<file path="src/rtl/ram_sp_rr_arb_if.sv">
// ram_sp_rr_arb bus: requester command/response lanes plus the RAM port.
// The arbiter takes the slave side; the client/RAM harness takes master.
interface ram_sp_rr_arb_if #(
  parameter int NUM_REQ        = 2,
  parameter int WORD_BIT_WIDTH = 32,
  parameter int DEPTH          = 8
);
  localparam int AW = $clog2(DEPTH);
  localparam int BW = WORD_BIT_WIDTH / 8;

  logic [NUM_REQ-1:0]                     i_req_valid;
  logic [NUM_REQ-1:0]                     o_req_ready;
  logic [NUM_REQ-1:0]                     i_req_we;
  logic [NUM_REQ-1:0][AW-1:0]             i_req_word_addr;
  logic [NUM_REQ-1:0][WORD_BIT_WIDTH-1:0] i_req_data;
  logic [NUM_REQ-1:0][BW-1:0]             i_req_byte_en;
  logic [NUM_REQ-1:0]                     o_rsp_valid;
  logic [WORD_BIT_WIDTH-1:0]              o_rsp_data;
  logic                                   o_ram_we;
  logic [AW-1:0]                          o_ram_word_addr;
  logic [WORD_BIT_WIDTH-1:0]              o_ram_data;
  logic [BW-1:0]                          o_ram_wr_byte_en;
  logic [WORD_BIT_WIDTH-1:0]              i_ram_data;
  logic                                   o_busy;

  modport slave (
    input  i_req_valid, i_req_we, i_req_word_addr,
    input  i_req_data, i_req_byte_en, i_ram_data,
    output o_req_ready, o_rsp_valid, o_rsp_data,
    output o_ram_we, o_ram_word_addr, o_ram_data,
    output o_ram_wr_byte_en, o_busy
  );

  modport master (
    output i_req_valid, i_req_we, i_req_word_addr,
    output i_req_data, i_req_byte_en, i_ram_data,
    input  o_req_ready, o_rsp_valid, o_rsp_data,
    input  o_ram_we, o_ram_word_addr, o_ram_data,
    input  o_ram_wr_byte_en, o_busy
  );
endinterface

</file>
<file path="src/rtl/ram_sp_rr_arb.sv">
// Round-robin arbiter sharing one single-port block RAM among requesters.
// Registers the winning command, tags reads, routes read data back.
module ram_sp_rr_arb #(
  parameter int NUM_REQ          = 2,
  parameter int WORD_BIT_WIDTH   = 32,
  parameter int DEPTH            = 8,
  parameter int RAM_READ_LATENCY = 1
) (
  input logic          i_clk,
  input logic          i_arst_n,
  ram_sp_rr_arb_if.slave bus
);
  localparam int AW = $clog2(DEPTH);
  localparam int BW = WORD_BIT_WIDTH / 8;
  localparam int PW = $clog2(NUM_REQ);
  localparam int TD = RAM_READ_LATENCY + 1;

  if (RAM_READ_LATENCY != 1 && RAM_READ_LATENCY != 2) begin : g_bad_lat
    $error("RAM_READ_LATENCY must be 1 or 2");
  end

  logic [PW-1:0]             ptr_q, ptr_d;
  logic [NUM_REQ-1:0]        grant;
  logic [PW-1:0]             win;
  logic                      xfer;
  logic                      ram_we_q, ram_we_d;
  logic [AW-1:0]             addr_q, addr_d;
  logic [WORD_BIT_WIDTH-1:0] wdata_q, wdata_d;
  logic [BW-1:0]             be_q, be_d;
  logic [TD-1:0]             tvld_q, tvld_d;
  logic [TD-1:0][PW-1:0]     tidx_q, tidx_d;
  logic [NUM_REQ-1:0]        rsp_vld_q, rsp_vld_d;
  logic [WORD_BIT_WIDTH-1:0] rsp_data_q, rsp_data_d;

  // Pick first valid requester after the pointer, wrapping around.
  always_comb begin : arb
    int j;
    logic [PW-1:0] idx;
    grant = '0;
    win   = '0;
    xfer  = 1'b0;
    j     = 0;
    idx   = '0;
    for (int i = 1; i <= NUM_REQ; i++) begin
      j = int'(ptr_q) + i;
      if (j >= NUM_REQ) j = j - NUM_REQ;
      idx = PW'(j);
      if (!xfer && bus.i_req_valid[idx]) begin
        xfer       = 1'b1;
        win        = idx;
        grant[idx] = 1'b1;
      end
    end
  end

  // Next pointer, command register, tag pipeline and response.
  always_comb begin
    logic wr;
    wr         = xfer & bus.i_req_we[win];
    ptr_d      = xfer ? win : ptr_q;
    ram_we_d   = wr;
    addr_d     = xfer ? bus.i_req_word_addr[win] : addr_q;
    wdata_d    = wr ? bus.i_req_data[win] : wdata_q;
    be_d       = wr ? bus.i_req_byte_en[win] : '0;
    tvld_d     = {tvld_q[TD-2:0], xfer & ~bus.i_req_we[win]};
    tidx_d     = {tidx_q[TD-2:0], win};
    rsp_vld_d  = '0;
    rsp_data_d = rsp_data_q;
    if (tvld_q[TD-1]) begin
      rsp_vld_d  = NUM_REQ'(1) << tidx_q[TD-1];
      rsp_data_d = bus.i_ram_data;
    end
  end

  // State registers; reset favours requester 0 and drops in-flight reads.
  always_ff @(posedge i_clk or negedge i_arst_n) begin
    if (!i_arst_n) begin
      ptr_q      <= PW'(NUM_REQ - 1);
      ram_we_q   <= 1'b0;
      addr_q     <= '0;
      wdata_q    <= '0;
      be_q       <= '0;
      tvld_q     <= '0;
      tidx_q     <= '0;
      rsp_vld_q  <= '0;
      rsp_data_q <= '0;
    end else begin
      ptr_q      <= ptr_d;
      ram_we_q   <= ram_we_d;
      addr_q     <= addr_d;
      wdata_q    <= wdata_d;
      be_q       <= be_d;
      tvld_q     <= tvld_d;
      tidx_q     <= tidx_d;
      rsp_vld_q  <= rsp_vld_d;
      rsp_data_q <= rsp_data_d;
    end
  end

  assign bus.o_req_ready      = grant;
  assign bus.o_ram_we         = ram_we_q;
  assign bus.o_ram_word_addr  = addr_q;
  assign bus.o_ram_data       = wdata_q;
  assign bus.o_ram_wr_byte_en = be_q;
  assign bus.o_rsp_valid      = rsp_vld_q;
  assign bus.o_rsp_data       = rsp_data_q;
  assign bus.o_busy           = |tvld_q;
endmodule

</file>
<file path="src/flat_wrapper.sv">
// flat-port wrapper written by rule: the top's interface ports become plain ports
module ram_sp_rr_arb_flat 
#(
  parameter int NUM_REQ          = 2,
  parameter int WORD_BIT_WIDTH   = 32,
  parameter int DEPTH            = 8,
  parameter int RAM_READ_LATENCY = 1
)
  (i_clk, i_arst_n, bus_i_req_valid, bus_i_req_we, bus_i_req_word_addr, bus_i_req_data, bus_i_req_byte_en, bus_i_ram_data, bus_o_req_ready, bus_o_rsp_valid, bus_o_rsp_data, bus_o_ram_we, bus_o_ram_word_addr, bus_o_ram_data, bus_o_ram_wr_byte_en, bus_o_busy);
  ram_sp_rr_arb_if #(.NUM_REQ(NUM_REQ), .WORD_BIT_WIDTH(WORD_BIT_WIDTH), .DEPTH(DEPTH)) bus_i ();
  input logic i_clk;
  input logic i_arst_n;
  input wire logic [$bits(bus_i.i_req_valid)-1:0] bus_i_req_valid;
  input wire logic [$bits(bus_i.i_req_we)-1:0] bus_i_req_we;
  input wire logic [$bits(bus_i.i_req_word_addr)-1:0] bus_i_req_word_addr;
  input wire logic [$bits(bus_i.i_req_data)-1:0] bus_i_req_data;
  input wire logic [$bits(bus_i.i_req_byte_en)-1:0] bus_i_req_byte_en;
  input wire logic [$bits(bus_i.i_ram_data)-1:0] bus_i_ram_data;
  output wire logic [$bits(bus_i.o_req_ready)-1:0] bus_o_req_ready;
  output wire logic [$bits(bus_i.o_rsp_valid)-1:0] bus_o_rsp_valid;
  output wire logic [$bits(bus_i.o_rsp_data)-1:0] bus_o_rsp_data;
  output wire logic [$bits(bus_i.o_ram_we)-1:0] bus_o_ram_we;
  output wire logic [$bits(bus_i.o_ram_word_addr)-1:0] bus_o_ram_word_addr;
  output wire logic [$bits(bus_i.o_ram_data)-1:0] bus_o_ram_data;
  output wire logic [$bits(bus_i.o_ram_wr_byte_en)-1:0] bus_o_ram_wr_byte_en;
  output wire logic [$bits(bus_i.o_busy)-1:0] bus_o_busy;
  assign bus_i.i_req_valid = bus_i_req_valid;
  assign bus_i.i_req_we = bus_i_req_we;
  assign bus_i.i_req_word_addr = bus_i_req_word_addr;
  assign bus_i.i_req_data = bus_i_req_data;
  assign bus_i.i_req_byte_en = bus_i_req_byte_en;
  assign bus_i.i_ram_data = bus_i_ram_data;
  assign bus_o_req_ready = bus_i.o_req_ready;
  assign bus_o_rsp_valid = bus_i.o_rsp_valid;
  assign bus_o_rsp_data = bus_i.o_rsp_data;
  assign bus_o_ram_we = bus_i.o_ram_we;
  assign bus_o_ram_word_addr = bus_i.o_ram_word_addr;
  assign bus_o_ram_data = bus_i.o_ram_data;
  assign bus_o_ram_wr_byte_en = bus_i.o_ram_wr_byte_en;
  assign bus_o_busy = bus_i.o_busy;
  ram_sp_rr_arb #(.NUM_REQ(NUM_REQ), .WORD_BIT_WIDTH(WORD_BIT_WIDTH), .DEPTH(DEPTH), .RAM_READ_LATENCY(RAM_READ_LATENCY)) u_core (.i_clk(i_clk), .i_arst_n(i_arst_n), .bus(bus_i));
endmodule
</file>
<file path="config.mk">
export PLATFORM = ihp-sg13g2
export DESIGN_NAME = ram_sp_rr_arb_flat
export DESIGN_NICKNAME = d
export VERILOG_FILES = /design/src/rtl/ram_sp_rr_arb_if.sv /design/src/rtl/ram_sp_rr_arb.sv /design/src/flat_wrapper.sv
export SDC_FILE = /design/constraint.sdc
export NUM_CORES = 1
export LEC_CHECK = 0
export BUFFER_PORTS_ARGS = -buffer_cell sg13g2_buf_1
export CELL_PAD_IN_SITES_DETAIL_PLACEMENT = 0
export CELL_PAD_IN_SITES_GLOBAL_PLACEMENT = 1
export CORE_MARGIN = 20
export CORE_UTILIZATION = 38
export DETAILED_ROUTE_END_ITERATION = 12
export GPL_ROUTABILITY_DRIVEN = 0
export PLACE_DENSITY_LB_ADDON = 0.1
export RECOVER_POWER = 100
export SLEW_MARGIN = 20
export SYNTH_ARGS = -nofsm -noshare
export SYNTH_HDL_FRONTEND = slang
export SYNTH_SLANG_ARGS = --single-unit
</file>
<file path="constraint.sdc">
create_clock -name i_clk -period 1.2 [get_ports i_clk]
set_input_delay 0.06 -clock i_clk [delete_from_list [all_inputs] [get_ports i_clk]]
set_output_delay 0.06 -clock i_clk [all_outputs]
set_load 0.02 [all_outputs]
</file>
==> results of run 1 <==
registers in the layout, indices dropped and copies added, names as in the netlist:
signal                       cells
u_core.bus.o_ram_word_addr       3
u_core.bus.o_rsp_valid           2
u_core.ptr_q                     1
u_core.bus.o_ram_wr_byte_en      4
u_core.bus.o_rsp_data           32
u_core.bus.o_ram_we              1
u_core.tvld_q                    2
u_core.bus.o_ram_data           32
u_core.tidx_d                    1
u_core.tidx_q                    1
worst max path at each step:
| stage | start | end | slack (ns) | cells past startpoint |
|---|---|---|---|---|
| 4_1_cts | u_core.ptr_q$_DFFE_PN1P_ | bus_o_req_ready[1] | 0.04 | 6 |
| 5_1_grt | u_core.ptr_q$_DFFE_PN1P_ | u_core.bus.o_ram_data[30]$_DFFE_PN0P_ | 0.01 | 7 |
| 6_report | bus_i_req_valid[0] | u_core.bus.o_ram_word_addr[1]$_DFFE_PN0P_ | 0.07 | 8 |
| 2_1_floorplan | u_core.ptr_q$_DFFE_PN1P_ | u_core.bus.o_ram_data[10]$_DFFE_PN0P_ | 0.16 | 7 |
| 3_5_place_dp | u_core.ptr_q$_DFFE_PN1P_ | u_core.bus.o_ram_data[11]$_DFFE_PN0P_ | 0.11 | 7 |
| 3_3_place_gp | u_core.ptr_q$_DFFE_PN1P_ | u_core.bus.o_ram_data[1]$_DFFE_PN0P_ | 0.14 | 7 |
synth_stat cells:
| cell type | n | area (um^2) |
|---|---|---|
| buf_8 | 3 | 70.76 |
| buf_16 | 3 | 136.1 |
| o21ai_1 | 1 | 9.072 |
| nor2b_1 | 1 | 9.072 |
| nand2_2 | 1 | 10.89 |
| nand2b_1 | 2 | 18.14 |
| a21oi_1 | 5 | 45.36 |
| a22oi_1 | 4 | 43.39 |
| nand2_1 | 11 | 79.83 |
| dfrbpq_1 | 79 | 3870 |
| or2_1 | 1 | 9.072 |
| inv_1 | 2 | 10.89 |
| nor2_1 | 1 | 7.258 |
| inv_2 | 1 | 7.258 |
| mux2_1 | 99 | 1796 |
| buf_1 | 5 | 36.29 |
| nand3_1 | 3 | 27.22 |
| a21oi_2 | 1 | 14.52 |
| buf_4 | 3 | 43.55 |
| and2_1 | 1 | 9.072 |
cell families (layout without fill, tap and decap cells):
logic type	after synthesis	count (layout)	synth area share
mux	99	99	0.2872
flops	79	79	0.6188
simple gates	21	21	0.02727
buf+inv	17	310	0.04874
compound gates	11	11	0.01796
repair_timing:
item / in CTS / in global routing
hold buffers: 51 / 4
endpoints found under the hold margin: 42 / 3
endpoints found under the setup margin: 0 / 1
gates resized for setup: 0 / 3
cell type report:
cell class,instances,share of cell area
multi-input combinational,131,0.2302
timing repair buffer,289,0.2944
inverter,3,0.002012
clock inverter,1,0.0006037
sequential,79,0.4293
clock buffer,17,0.04347
routing by layer:
layer,vias up,GRT usage,part of all wire
Metal1,1452,-,-
Metal2,1176,0.1788,0.55
Metal3,14,0.1132,0.45
Metal4,0,0,0.0042
Metal5,-,0,0
stage by stage:
step / setup slack [ns] / util / total power, mW / hold WS (ns)
CTS: 0.03912 / 0.5632 / 7.429 / 0.001360
global route: 0.01425 / 0.5661 / 7.633 / 0.0006065
floorplan: 0.1581 / - / 5.126 / 0.1413
detailed placement: 0.1081 / 0.4860 / 5.645 / 0.1848
finish: 0.07304 / 0.5661 / 7.351 / 0.01763
global placement: 0.1430 / 0.4860 / 5.640 / 0.1849
power breakdown:
group	switching (mW)	internal, mW	total [mW]
Clock	0.641	1.00	1.65
Combinational	0.701	0.713	1.41
Sequential	0.146	4.15	4.29
worst reg2reg max path: cells and delay by family, from the launching register on:
kind	cells	stage delay [ns]
buffers and inverters	3	0.31
and+or+nand+nor	2	0.15
DFF	1	0.20
muxes	2	0.31
==> qor.csv, run 1 <==
stage,metric,value,unit
run_status,violations,max-fanout violations,
sta,max-slew-margin-rel,0.9105,
min_path,worstHoldEndpoint,u_core.bus.o_ram_data[22]$_DFFE_PN0P_,
cts,clock_sinks,79,
cts,cts_buffers,17,
logic_synthesis,synth_cell_types,20,
min_path,hp-start,bus_i_req_data[54],
floorplanning,die_area,28320,um^2
sta,max_freq,887.3,MHz
sta,fin_skew,0.003760,ns
finish,drive_gt1_frac,0.05192,
critical_path,cp-end-kind,flip-flop,
global_route,grt_max_degree,17,
cts,tritoncts,built,
finish,fillCellCount,830,
sta,max_slew.worst_pin.slew,0.2244,ns
critical_path,crit_path_start_kind,primary input,
critical_path,max_stage_delay,0.37,ns
sta,drv_fanout,1,
critical_path,r2r_slack,0.10,ns
cts,post-cts-setup-buffers,0,
detailed_routing,drt_iter0_drc,67,
critical_path,path_class,in2reg,
detailed_routing,wire_per_inst,28.99,um
logic_synthesis,synth_seq_cells,79,
critical_path,worstPathMaxFanout,5,
logic_synthesis,synth_nets,343,
global_route,grt_antenna_before_repair,0,
finish,final_common_cell,buf_1,
power,vdd_ir_drop_max,8.770,mV
logic_synthesis,synthesis.instances,227,
detailed_routing,viasPerCell,5.081,
sta,hold_violations,0,
detailed_routing,wl_metal4,63,um
detailed_routing,postRouteAntennaNets,0,
finish,antenna_cells,0,
place,dpl.hpwl,12.00,mm
critical_path,crit_family,buffers and inverters,
min_path,min_path_cells,3,
finish,final_cell_mix,"226 x buf_1, 99 x mux2_1, 79 x dfrbpq_1",
sta,period_share,0.9391,
detailed_routing,dr_total_vias,2642,
power,p_leak,502.9,nW
logic_synthesis,yosysSeqAreaShare,0.6188,
detailed_routing,finalWirelength,15.08,mm
detailed_routing,wl_metal2,8.268,mm
sta,slew_viol_final,0,
critical_path,slowest_stage,dlygate4sd3_1,
floorplanning,fp-row-count,33,
finish,regArea,3870,um^2
floorplanning,die_width,168.3,um
critical_path,r2r_cells,7,
min_path,hold_path.class,in2reg,
logic_synthesis,avgSynthCellArea,27.55,um^2
floorplanning,fp.coreArea,15930,um^2
sta,finalCriticalPeriod,1.127,ns
floorplanning,ios,193,
detailed_routing,drcViolationCount,0,
sta,tns,0,ns
run_status,status,"finished, violations left",
cts,root_buffer,buf_4,
place,dpl.cell_count,447,
finish,multi_input_area,2076,um^2
floorplanning,start_util,0.3927,
place,port-buffer-count,192,
logic_synthesis,synth_warnings,1,
critical_path,cp_cell_sequence,dlygate4sd3_1 -> buf_1 -> inv_1 -> a21oi_2 -> buf_1 -> a22oi_1 -> nand2_1 -> dlygate4sd3_1,
global_route,grt_use_total,0.07107,
power,power.density,815.4,nW/um^2
detailed_routing,first_pass_iters,4,
critical_path,timing.rr.start,u_core.ptr_q$_DFFE_PN1P_,
finish,fin_area,9016,um^2
critical_path,worst-path-buf-inv,5,
sta,rsz0062_at_grt,false,
critical_path,worstReg2RegEnd,u_core.bus.o_ram_data[11]$_DFFE_PN0P_,
finish,synthToLayoutAreaGrowth,44.15,%
cts,worstSkewPairLatency,0.33,ns
critical_path,required,1.41,ns
logic_synthesis,syn-cell-area,6254,um^2
finish,fin_cells,520,
detailed_routing,wl_metal3,6.745,mm
floorplanning,taps,0,
flow_run,cap_violations,0,
floorplanning,die_height,168.3,um
global_route,grt_pass1_wl,21.85,mm
cts,clock_path_buffers,2,
critical_path,arrival,1.33,ns
cts,clk_pin_slew,0.03,ns
place,place_area,7740,um^2
finish,fin_nets,637,
global_route,overflow,0,
cts,h-tree-depth,4,
global_route,grt_pass1_vias,2918,
sta,setup_viol,0,
Note: power is estimated with default switching activity, not from simulation.
==> run 2: changes to the inputs <==
--- a/config.mk
+++ b/config.mk
@@ -5,11 +5,12 @@
 export SDC_FILE = /design/constraint.sdc
 export NUM_CORES = 1
 export LEC_CHECK = 0
+export ABC_AREA = 1
 export BUFFER_PORTS_ARGS = -buffer_cell sg13g2_buf_1
 export CELL_PAD_IN_SITES_DETAIL_PLACEMENT = 0
 export CELL_PAD_IN_SITES_GLOBAL_PLACEMENT = 1
 export CORE_MARGIN = 20
-export CORE_UTILIZATION = 38
+export CORE_UTILIZATION = 36
 export DETAILED_ROUTE_END_ITERATION = 12
 export GPL_ROUTABILITY_DRIVEN = 0
 export PLACE_DENSITY_LB_ADDON = 0.1
==> run 2 against run 1 <==
Compared with the run above:
- worst hold slack worse by 0.020 ns
- cell area is 11% higher
- synthesized area increased by 6.9%
- clock power is 2% higher
- register-to-register slack better by 0.04 ns
- sequential power down 1%
- critical path type is now reg2out
- sequential share of layout area fell by 4.2 points
- clock skew hardly changed
- combinational power barely moved
- die area rose by 9.7%
- fmax grew 5.2%
- power is essentially flat
- critical endpoint is now bus_o_req_ready[1]
- the run ends with negative hold slack, max-fanout violations unresolved
==> qor.csv, run 2 <==
stage,metric,value,unit,change
sta,rsz0062_at_grt,false,,
critical_path,crit_path_start_kind,flip-flop,,
sta,max-slew-margin-rel,0.9070,,-0.003554
min_path,hold_path.class,in2reg,,
logic_synthesis,synth_nets,499,,+45%
cts,clock_path_buffers,2,,unchanged
floorplanning,die_area,31080,um^2,+9.7%
global_route,grt_antenna_before_repair,0,,unchanged
floorplanning,taps,0,,unchanged
run_status,violations,"negative hold slack, max-fanout violations",,
logic_synthesis,yosys_most_used_dff,dfrbpq_1,,
cts,tritoncts,built,,
finish,synthToLayoutAreaGrowth,49.51,%,
power,p_leak,573.5,nW,+14%
sta,hold_violations,1,,+1
logic_synthesis,yosysSeqAreaShare,0.5787,,-0.04014
sta,finalCriticalPeriod,1.072,ns,-0.05527 ns
critical_path,path_class,reg2out,,
detailed_routing,drcViolationCount,0,,unchanged
logic_synthesis,synth_cell_types,14,,-30%
logic_synthesis,avgSynthCellArea,17.46,um^2,-37%
run_status,status,"finished, violations left",,
power,fin_total_pwr,7.348,mW,about the same
flow_run,cap_violations,0,,unchanged
floorplanning,ios,193,,unchanged
min_path,hp-start,bus_i_req_data[51],,
detailed_routing,postRouteAntennaNets,0,,unchanged
sta,tns,0,ns,unchanged
detailed_routing,wire_per_inst,27.01,um,-6.9%
floorplanning,die_width,176.3,um,+4.8%
power,p_int,5.732,mW,-2.2%
floorplanning,fp-row-count,35,,+6.1%
logic_synthesis,synth_warnings,1,,unchanged
logic_synthesis,syn-cell-area,6688,um^2,+6.9%
sta,drv_fanout,1,,unchanged
place,dp_slack,0.07828,ns,-0.02982 ns
sta,holdWs,-0.002147,ns,-0.01977 ns
floorplanning,fp.coreArea,17970,um^2,+13%
power,vdd_ir_drop_max,9.995,mV,+14%
finish,utilization,0.5564,,-0.009688
finish,fin_area,9999,um^2,+11%
cts,clock_sinks,79,,unchanged
detailed_routing,finalWirelength,19.15,mm,+27%
logic_synthesis,yosys-top-cells-count,"114 x nand2_1, 98 x nand3_1, 79 x dfrbpq_1",,
sta,max_freq,933.1,MHz,+5.2%
detailed_routing,drt_iter0_drc,148,,+120%
place,dpl.hpwl,14.82,mm,+24%
power,seq_power_share,0.577,,-0.007
critical_path,r2r_slack,0.14,ns,+0.04 ns
cts,clk_pin_slew,0.03,ns,about the same
floorplanning,die_height,176.3,um,+4.8%
finish,fin_nets,826,,+30%
critical_path,arrival,1.01,ns,-0.32 ns
critical_path,r2r_cells,8,,+1
logic_synthesis,synth_top_area_cell,dfrbpq_1,,
logic_synthesis,synth_most_common_cell,nand2_1,,
min_path,min_path_cells,5,,+2
global_route,overflow,0,,unchanged
finish,antenna_cells,0,,unchanged
finish,drive_gt1_frac,0.03667,,-0.01525
logic_synthesis,synth_seq_cells,79,,unchanged
finish,final_common_cell,buf_1,,
critical_path,worstPathMaxFanout,8,,+3
logic_synthesis,synthesis.instances,383,,+69%
power,combPwrFrac,0.193,,about the same
place,place_area,8299,um^2,+7.2%
critical_path,timing.rr.start,u_core.ptr_q$_DFFE_PN1P_,,
power,pwr-share-clk,0.230,,+0.006
critical_path,required,1.14,ns,-0.27 ns
detailed_routing,first_pass_iters,4,,unchanged
detailed_routing,viasPerCell,5.260,,+3.5%
sta,fin_skew,0.003594,ns,-0.0001660 ns
detailed_routing,dr_total_vias,3729,,+41%
cts,cts_buffers,17,,unchanged
sta,slew_viol_final,0,,unchanged
sta,max_slew.worst_pin.slew,0.2333,ns,+0.008911 ns
place,port-buffer-count,192,,unchanged
critical_path,worstReg2RegEnd,u_core.bus.o_ram_data[27]$_DFFE_PN0P_,,
cts,worstSkewPairLatency,0.33,ns,about the same
global_route,grt_pass1_vias,4032,,+38%
min_path,worstHoldEndpoint,u_core.bus.o_ram_data[19]$_DFFE_PN0P_,,
sta,worst_slack,0.1283,ns,+0.05527 ns
sta,setup_viol,0,,unchanged
power,p_sw_frac,0.2199,,+0.01745
critical_path,cp-end-kind,primary output,,
place,dpl.cell_count,610,,+36%
global_route,grt_use_total,0.08326,,+0.01219
sta,period_share,0.8931,,-0.04606
cts,root_buffer,buf_4,,
logic_synthesis,yosys.area.top_type_share,0.5787,,-0.04014
logic_synthesis,yosys-top-cells-area,"dfrbpq_1 58%, nand3_1 13%, nand2_1 12%",,
floorplanning,start_util,0.3721,,-0.02055
global_route,grt_max_degree,17,,unchanged
finish,fin_cells,709,,+36%
power,power.density,734.9,nW/um^2,-9.9%
power,switching_power,1.616,mW,+8.6%
finish,final_cell_mix,"251 x buf_1, 114 x nand2_1, 98 x nand3_1",,
cts,h-tree-depth,4,,unchanged
global_route,grt_pass1_wl,28.61,mm,+31%
run 2: changes by cell type after synthesis, moves of 8 or more:
cell,change
mux2_1,-67
nand2_1,+103
buf_1,+15
inv_1,+8
nand3_1,+95
run 2: repair_timing:
action                                  4_1_cts  5_1_grt
endpoints found under the setup margin        0        2
resized for setup                             0        2
hold buffers                                 80        1
setup buffers                                 0        0
hold endpoints to repair                     60        1
run 2: area by class of cell:
| cell class | count | area [um^2] |
|---|---|---|
| flip-flops and latches | 79 | 3870 |
| clock inverters | 1 | 5.443 |
| multi-input cells | 266 | 2497 |
| fillers | 980 | 7972 |
| repair buffers | 336 | 3181 |
| inverters | 10 | 54.43 |
| clock buffers | 17 | 391.9 |
run 2: logic make-up (layout without fill, tap and decap cells):
group	Yosys count	count (layout)	synth area share
mux	32	32	0.08681
compound gates	11	11	0.01492
simple gates	223	223	0.2716
buf+inv	38	364	0.04802
flops	79	79	0.5787
run 2: power by group through the flow:
stage                     logic [mW]  registers, mW  clock network [mW]
final                           1.42           4.24                1.69
after global routing            1.57           4.27                1.84
after floorplan                0.496           4.50                   0
after detailed placement        1.28           4.28                   0
after global placement          1.27           4.27                   0
after CTS                       1.45           4.25                1.74
run 2: worst max path at each step:
stage | slack, ns | startpoint | to
6_report | 0.13 | u_core.ptr_q$_DFFE_PN1P_ | bus_o_req_ready[1]
5_1_grt | 0.02 | u_core.ptr_q$_DFFE_PN1P_ | u_core.bus.o_ram_data[23]$_DFFE_PN0P_
4_1_cts | 0.05 | u_core.ptr_q$_DFFE_PN1P_ | bus_o_req_ready[1]
3_5_place_dp | 0.08 | bus_i_req_valid[0] | u_core.bus.o_ram_data[10]$_DFFE_PN0P_
3_3_place_gp | 0.09 | bus_i_req_valid[1] | u_core.bus.o_ram_data[16]$_DFFE_PN0P_
2_1_floorplan | 0.34 | u_core.ptr_q$_DFFE_PN1P_ | u_core.bus.o_ram_data[24]$_DFFE_PN0P_
run 2: routing by layer:
metal	global-route usage	wire length (um)
Metal5	0	0
Metal3	0.1293	8543
Metal4	0	185
Metal2	0.2136	10420
run 2: worst max-delay path, cell delays in order (launching register included):
cell	delay, ns
dfrbpq_1	0.19
nand2_2	0.11
nand2_2	0.08
buf_2	0.14
buf_1	0.16
==> run 3: changes to the inputs <==
--- a/config.mk
+++ b/config.mk
@@ -15,6 +15,7 @@
 export GPL_ROUTABILITY_DRIVEN = 0
 export PLACE_DENSITY_LB_ADDON = 0.1
 export RECOVER_POWER = 100
+export REMOVE_ABC_BUFFERS = 1
 export SLEW_MARGIN = 20
 export SYNTH_ARGS = -nofsm -noshare
 export SYNTH_HDL_FRONTEND = slang
==> run 3 against run 2 <==
Compared with the run above:
- the flow finishes with violations (max-fanout violations)
- setup slack worse by 0.019 ns
- register-to-register slack worse by 0.03 ns
- via count up 1.3%
- sequential share of layout area shrank 1.9 points
- power rose by 1.0%
- critical path depth rose by 4
- critical endpoint is now u_core.bus.o_ram_data[13]$_DFFE_PN0P_
==> qor.csv, run 3 (synthesis gave the netlist of run 2 again) <==
stage,metric,value,unit,change
floorplanning,ios,193,,unchanged
finish,final_common_cell,buf_1,,
power,p_sw_frac,0.2167,,-0.003215
floorplanning,fp.coreArea,17970,um^2,unchanged
power,power.density,705.9,nW/um^2,-3.9%
place,dp_slack,0.1134,ns,+0.03516 ns
detailed_routing,finalWirelength,19.18,mm,+0.15%
finish,fin_cells,738,,+4.1%
global_route,overflow,0,,unchanged
global_route,use_metal3,0.1331,,+0.003807
finish,synthToLayoutAreaGrowth,57.22,%,
detailed_routing,dr_total_vias,3776,,+1.3%
cts,clk_pin_slew,0.03,ns,about the same
sta,max_freq,917.0,MHz,-1.7%
cts,root_buffer,buf_4,,
critical_path,cp_cell_sequence,inv_2 -> nand2_2 -> buf_8 -> nand3_1 -> nand2_1 -> dlygate4sd3_1 -> nand3_1 -> nand2_1,,
power,switching_power,1.608,mW,-0.47%
critical_path,arrival,1.31,ns,+0.30 ns
sta,drv_fanout,1,,unchanged
min_path,hold_path.class,in2reg,,
power,fin_total_pwr,7.422,mW,+1.0%
critical_path,path_class,reg2reg,,
run_status,status,"finished, violations left",,
power,pwr-share-clk,0.225,,-0.005
sta,holdWs,0.009244,ns,+0.01139 ns
finish,final_cell_mix,"248 x buf_1, 115 x nand2_1, 104 x dlygate4sd3_1",,
sta,rsz0062_at_grt,false,,
global_route,grt_pass1_wl,28.66,mm,+0.18%
sta,tns,0,ns,unchanged
global_route,grt.busiest_layer,Metal2,,
cts,clock_path_buffers,2,,unchanged
sta,setup_viol,0,,unchanged
flow_run,cap_violations,0,,unchanged
sta,period_share,0.9088,,+0.01568
floorplanning,die_height,176.3,um,unchanged
place,port-buffer-count,192,,unchanged
detailed_routing,postRouteAntennaNets,0,,unchanged
floorplanning,start_util,0.3721,,unchanged
global_route,grt_antenna_before_repair,0,,unchanged
power,p_leak,547.4,nW,-4.6%
global_route,use_metal4,0.003801,,+0.003801
place,dpl.hpwl,14.78,mm,-0.25%
sta,max_slew.worst_pin.slew,0.2246,ns,-0.008635 ns
global_route,grt_max_degree,17,,unchanged
power,p_int,5.813,mW,+1.4%
global_route,grt_use_metal2,0.2045,,-0.009064
sta,max-slew-margin-rel,0.9104,,+0.003444
floorplanning,die_area,31080,um^2,unchanged
cts,tritoncts,built,,
critical_path,required,1.42,ns,+0.28 ns
finish,multi_input_area,2493,um^2,-0.14%
critical_path,crit_path_start_kind,flip-flop,,
detailed_routing,first_pass_iters,4,,unchanged
critical_path,worstPathMaxFanout,8,,unchanged
critical_path,max_stage_delay,0.38,ns,+0.19 ns
sta,hold_violations,0,,-1
place,dpl.cell_count,616,,+0.98%
floorplanning,fp-row-count,35,,unchanged
power,seq_power_share,0.572,,-0.005
finish,drive_gt1_frac,0.04878,,+0.01211
cts,clock_sinks,79,,unchanged
finish,regArea,3872,um^2,about the same
sta,slew_viol_final,0,,unchanged
global_route,grt_use_total,0.08320,,about the same
cts,worstSkewPairLatency,0.33,ns,about the same
power,vdd_ir_drop_max,6.207,mV,-38%
floorplanning,taps,0,,unchanged
cts,post-cts-setup-buffers,0,,unchanged
finish,antenna_cells,0,,unchanged
cts,cts_buffers,17,,unchanged
sta,worst_slack,0.1095,ns,-0.01882 ns
detailed_routing,drcViolationCount,0,,unchanged
power,combPwrFrac,0.203,,+0.010
sta,finalCriticalPeriod,1.091,ns,+0.01882 ns
detailed_routing,wire_per_inst,25.98,um,-3.8%
critical_path,cp-end-kind,flip-flop,,
cts,h-tree-depth,4,,unchanged
critical_path,slowest_stage,dlygate4sd3_1,,
detailed_routing,viasPerCell,5.117,,-2.7%
finish,fin_nets,855,,+3.5%
floorplanning,die_width,176.3,um,unchanged
global_route,grt_pass1_vias,4182,,+3.7%
run_status,violations,max-fanout violations,,
finish,fillCellCount,970,,-1.0%
sta,fin_skew,0.005124,ns,+0.001530 ns
detailed_routing,drt_iter0_drc,174,,+18%
==> run 3: changes by cell type in the layout (fill, tap and decap cells not counted) <==
cell	previous run	this run
nand2_2	5	4
inv_2	0	1
dfrbpq_2	0	1
buf_4	1	5
buf_1	251	248
nand2_1	114	115
inv_1	11	10
dfrbpq_1	79	78
buf_2	4	5
dlygate4sd3_1	81	104
buf_8	16	20
==> run 3: power groups by stage <==
stage / Sequential (mW) / Combinational, mW / Clock, mW
after global placement: 4.27 / 1.31 / 0
after floorplan: 4.52 / 0.424 / 0
after detailed placement: 4.28 / 1.31 / 0
after global routing: 4.28 / 1.65 / 1.82
after CTS: 4.25 / 1.53 / 1.70
final: 4.24 / 1.51 / 1.67
==> run 3: worst max-delay path: cells and delay by family (launching register included) <==
| family | cells | cell delay [ns] |
|---|---|---|
| simple gates | 5 | 0.28 |
| flops | 1 | 0.19 |
| buf+inv | 3 | 0.51 |
==> run 3: path summary, 6_finish.rpt <==
kind                                       startpoint                                    end  slack, ns  depth (start not counted)
max in group asynchronous                    i_arst_n  u_core.bus.o_rsp_data[21]$_DFFE_PN0P_       0.72                          3
min reg2reg                u_core.tidx_d[1]$_DFF_PN0_             u_core.tidx_q[1]$_DFF_PN0_       0.20                          0
max                          u_core.ptr_q$_DFFE_PN1P_  u_core.bus.o_ram_data[13]$_DFFE_PN0P_       0.11                          8
min                                bus_i_req_data[33]   u_core.bus.o_ram_data[1]$_DFFE_PN0P_      0.009                          5
max reg2reg                  u_core.ptr_q$_DFFE_PN1P_  u_core.bus.o_ram_data[13]$_DFFE_PN0P_       0.11                          8
min in group asynchronous                    i_arst_n  u_core.bus.o_ram_data[16]$_DFFE_PN0P_       0.18                          2
==> run 3: cell type report <==
| cell class | count | area share |
|---|---|---|
| multi-input combinational | 266 | 0.2371 |
| timing repair buffer | 365 | 0.3515 |
| sequential | 79 | 0.3683 |
| clock buffer | 17 | 0.03727 |
| inverter | 10 | 0.005349 |
| clock inverter | 1 | 0.0005177 |
==> run 3: routing by layer <==
metal	wire length (um)	up-vias
Metal5	0	-
Metal1	-	2053
Metal4	388	0
Metal2	10080	1668
Metal3	8710	55
==> run 3: what timing repair did <==
action,CTS,global route
hold buffers,104,0
pin swaps,0,0
endpoints found under the hold margin,69,0
gates resized for setup,1,8
setup endpoints to repair,1,5
==> run 3: metrics by stage <==
stage,utilization,area (um^2)
finish,0.5851,10510
global route,0.5851,10510
CTS,0.5849,10510
detailed placement,0.4679,8410
global placement,0.4679,8410
floorplan,-,6421
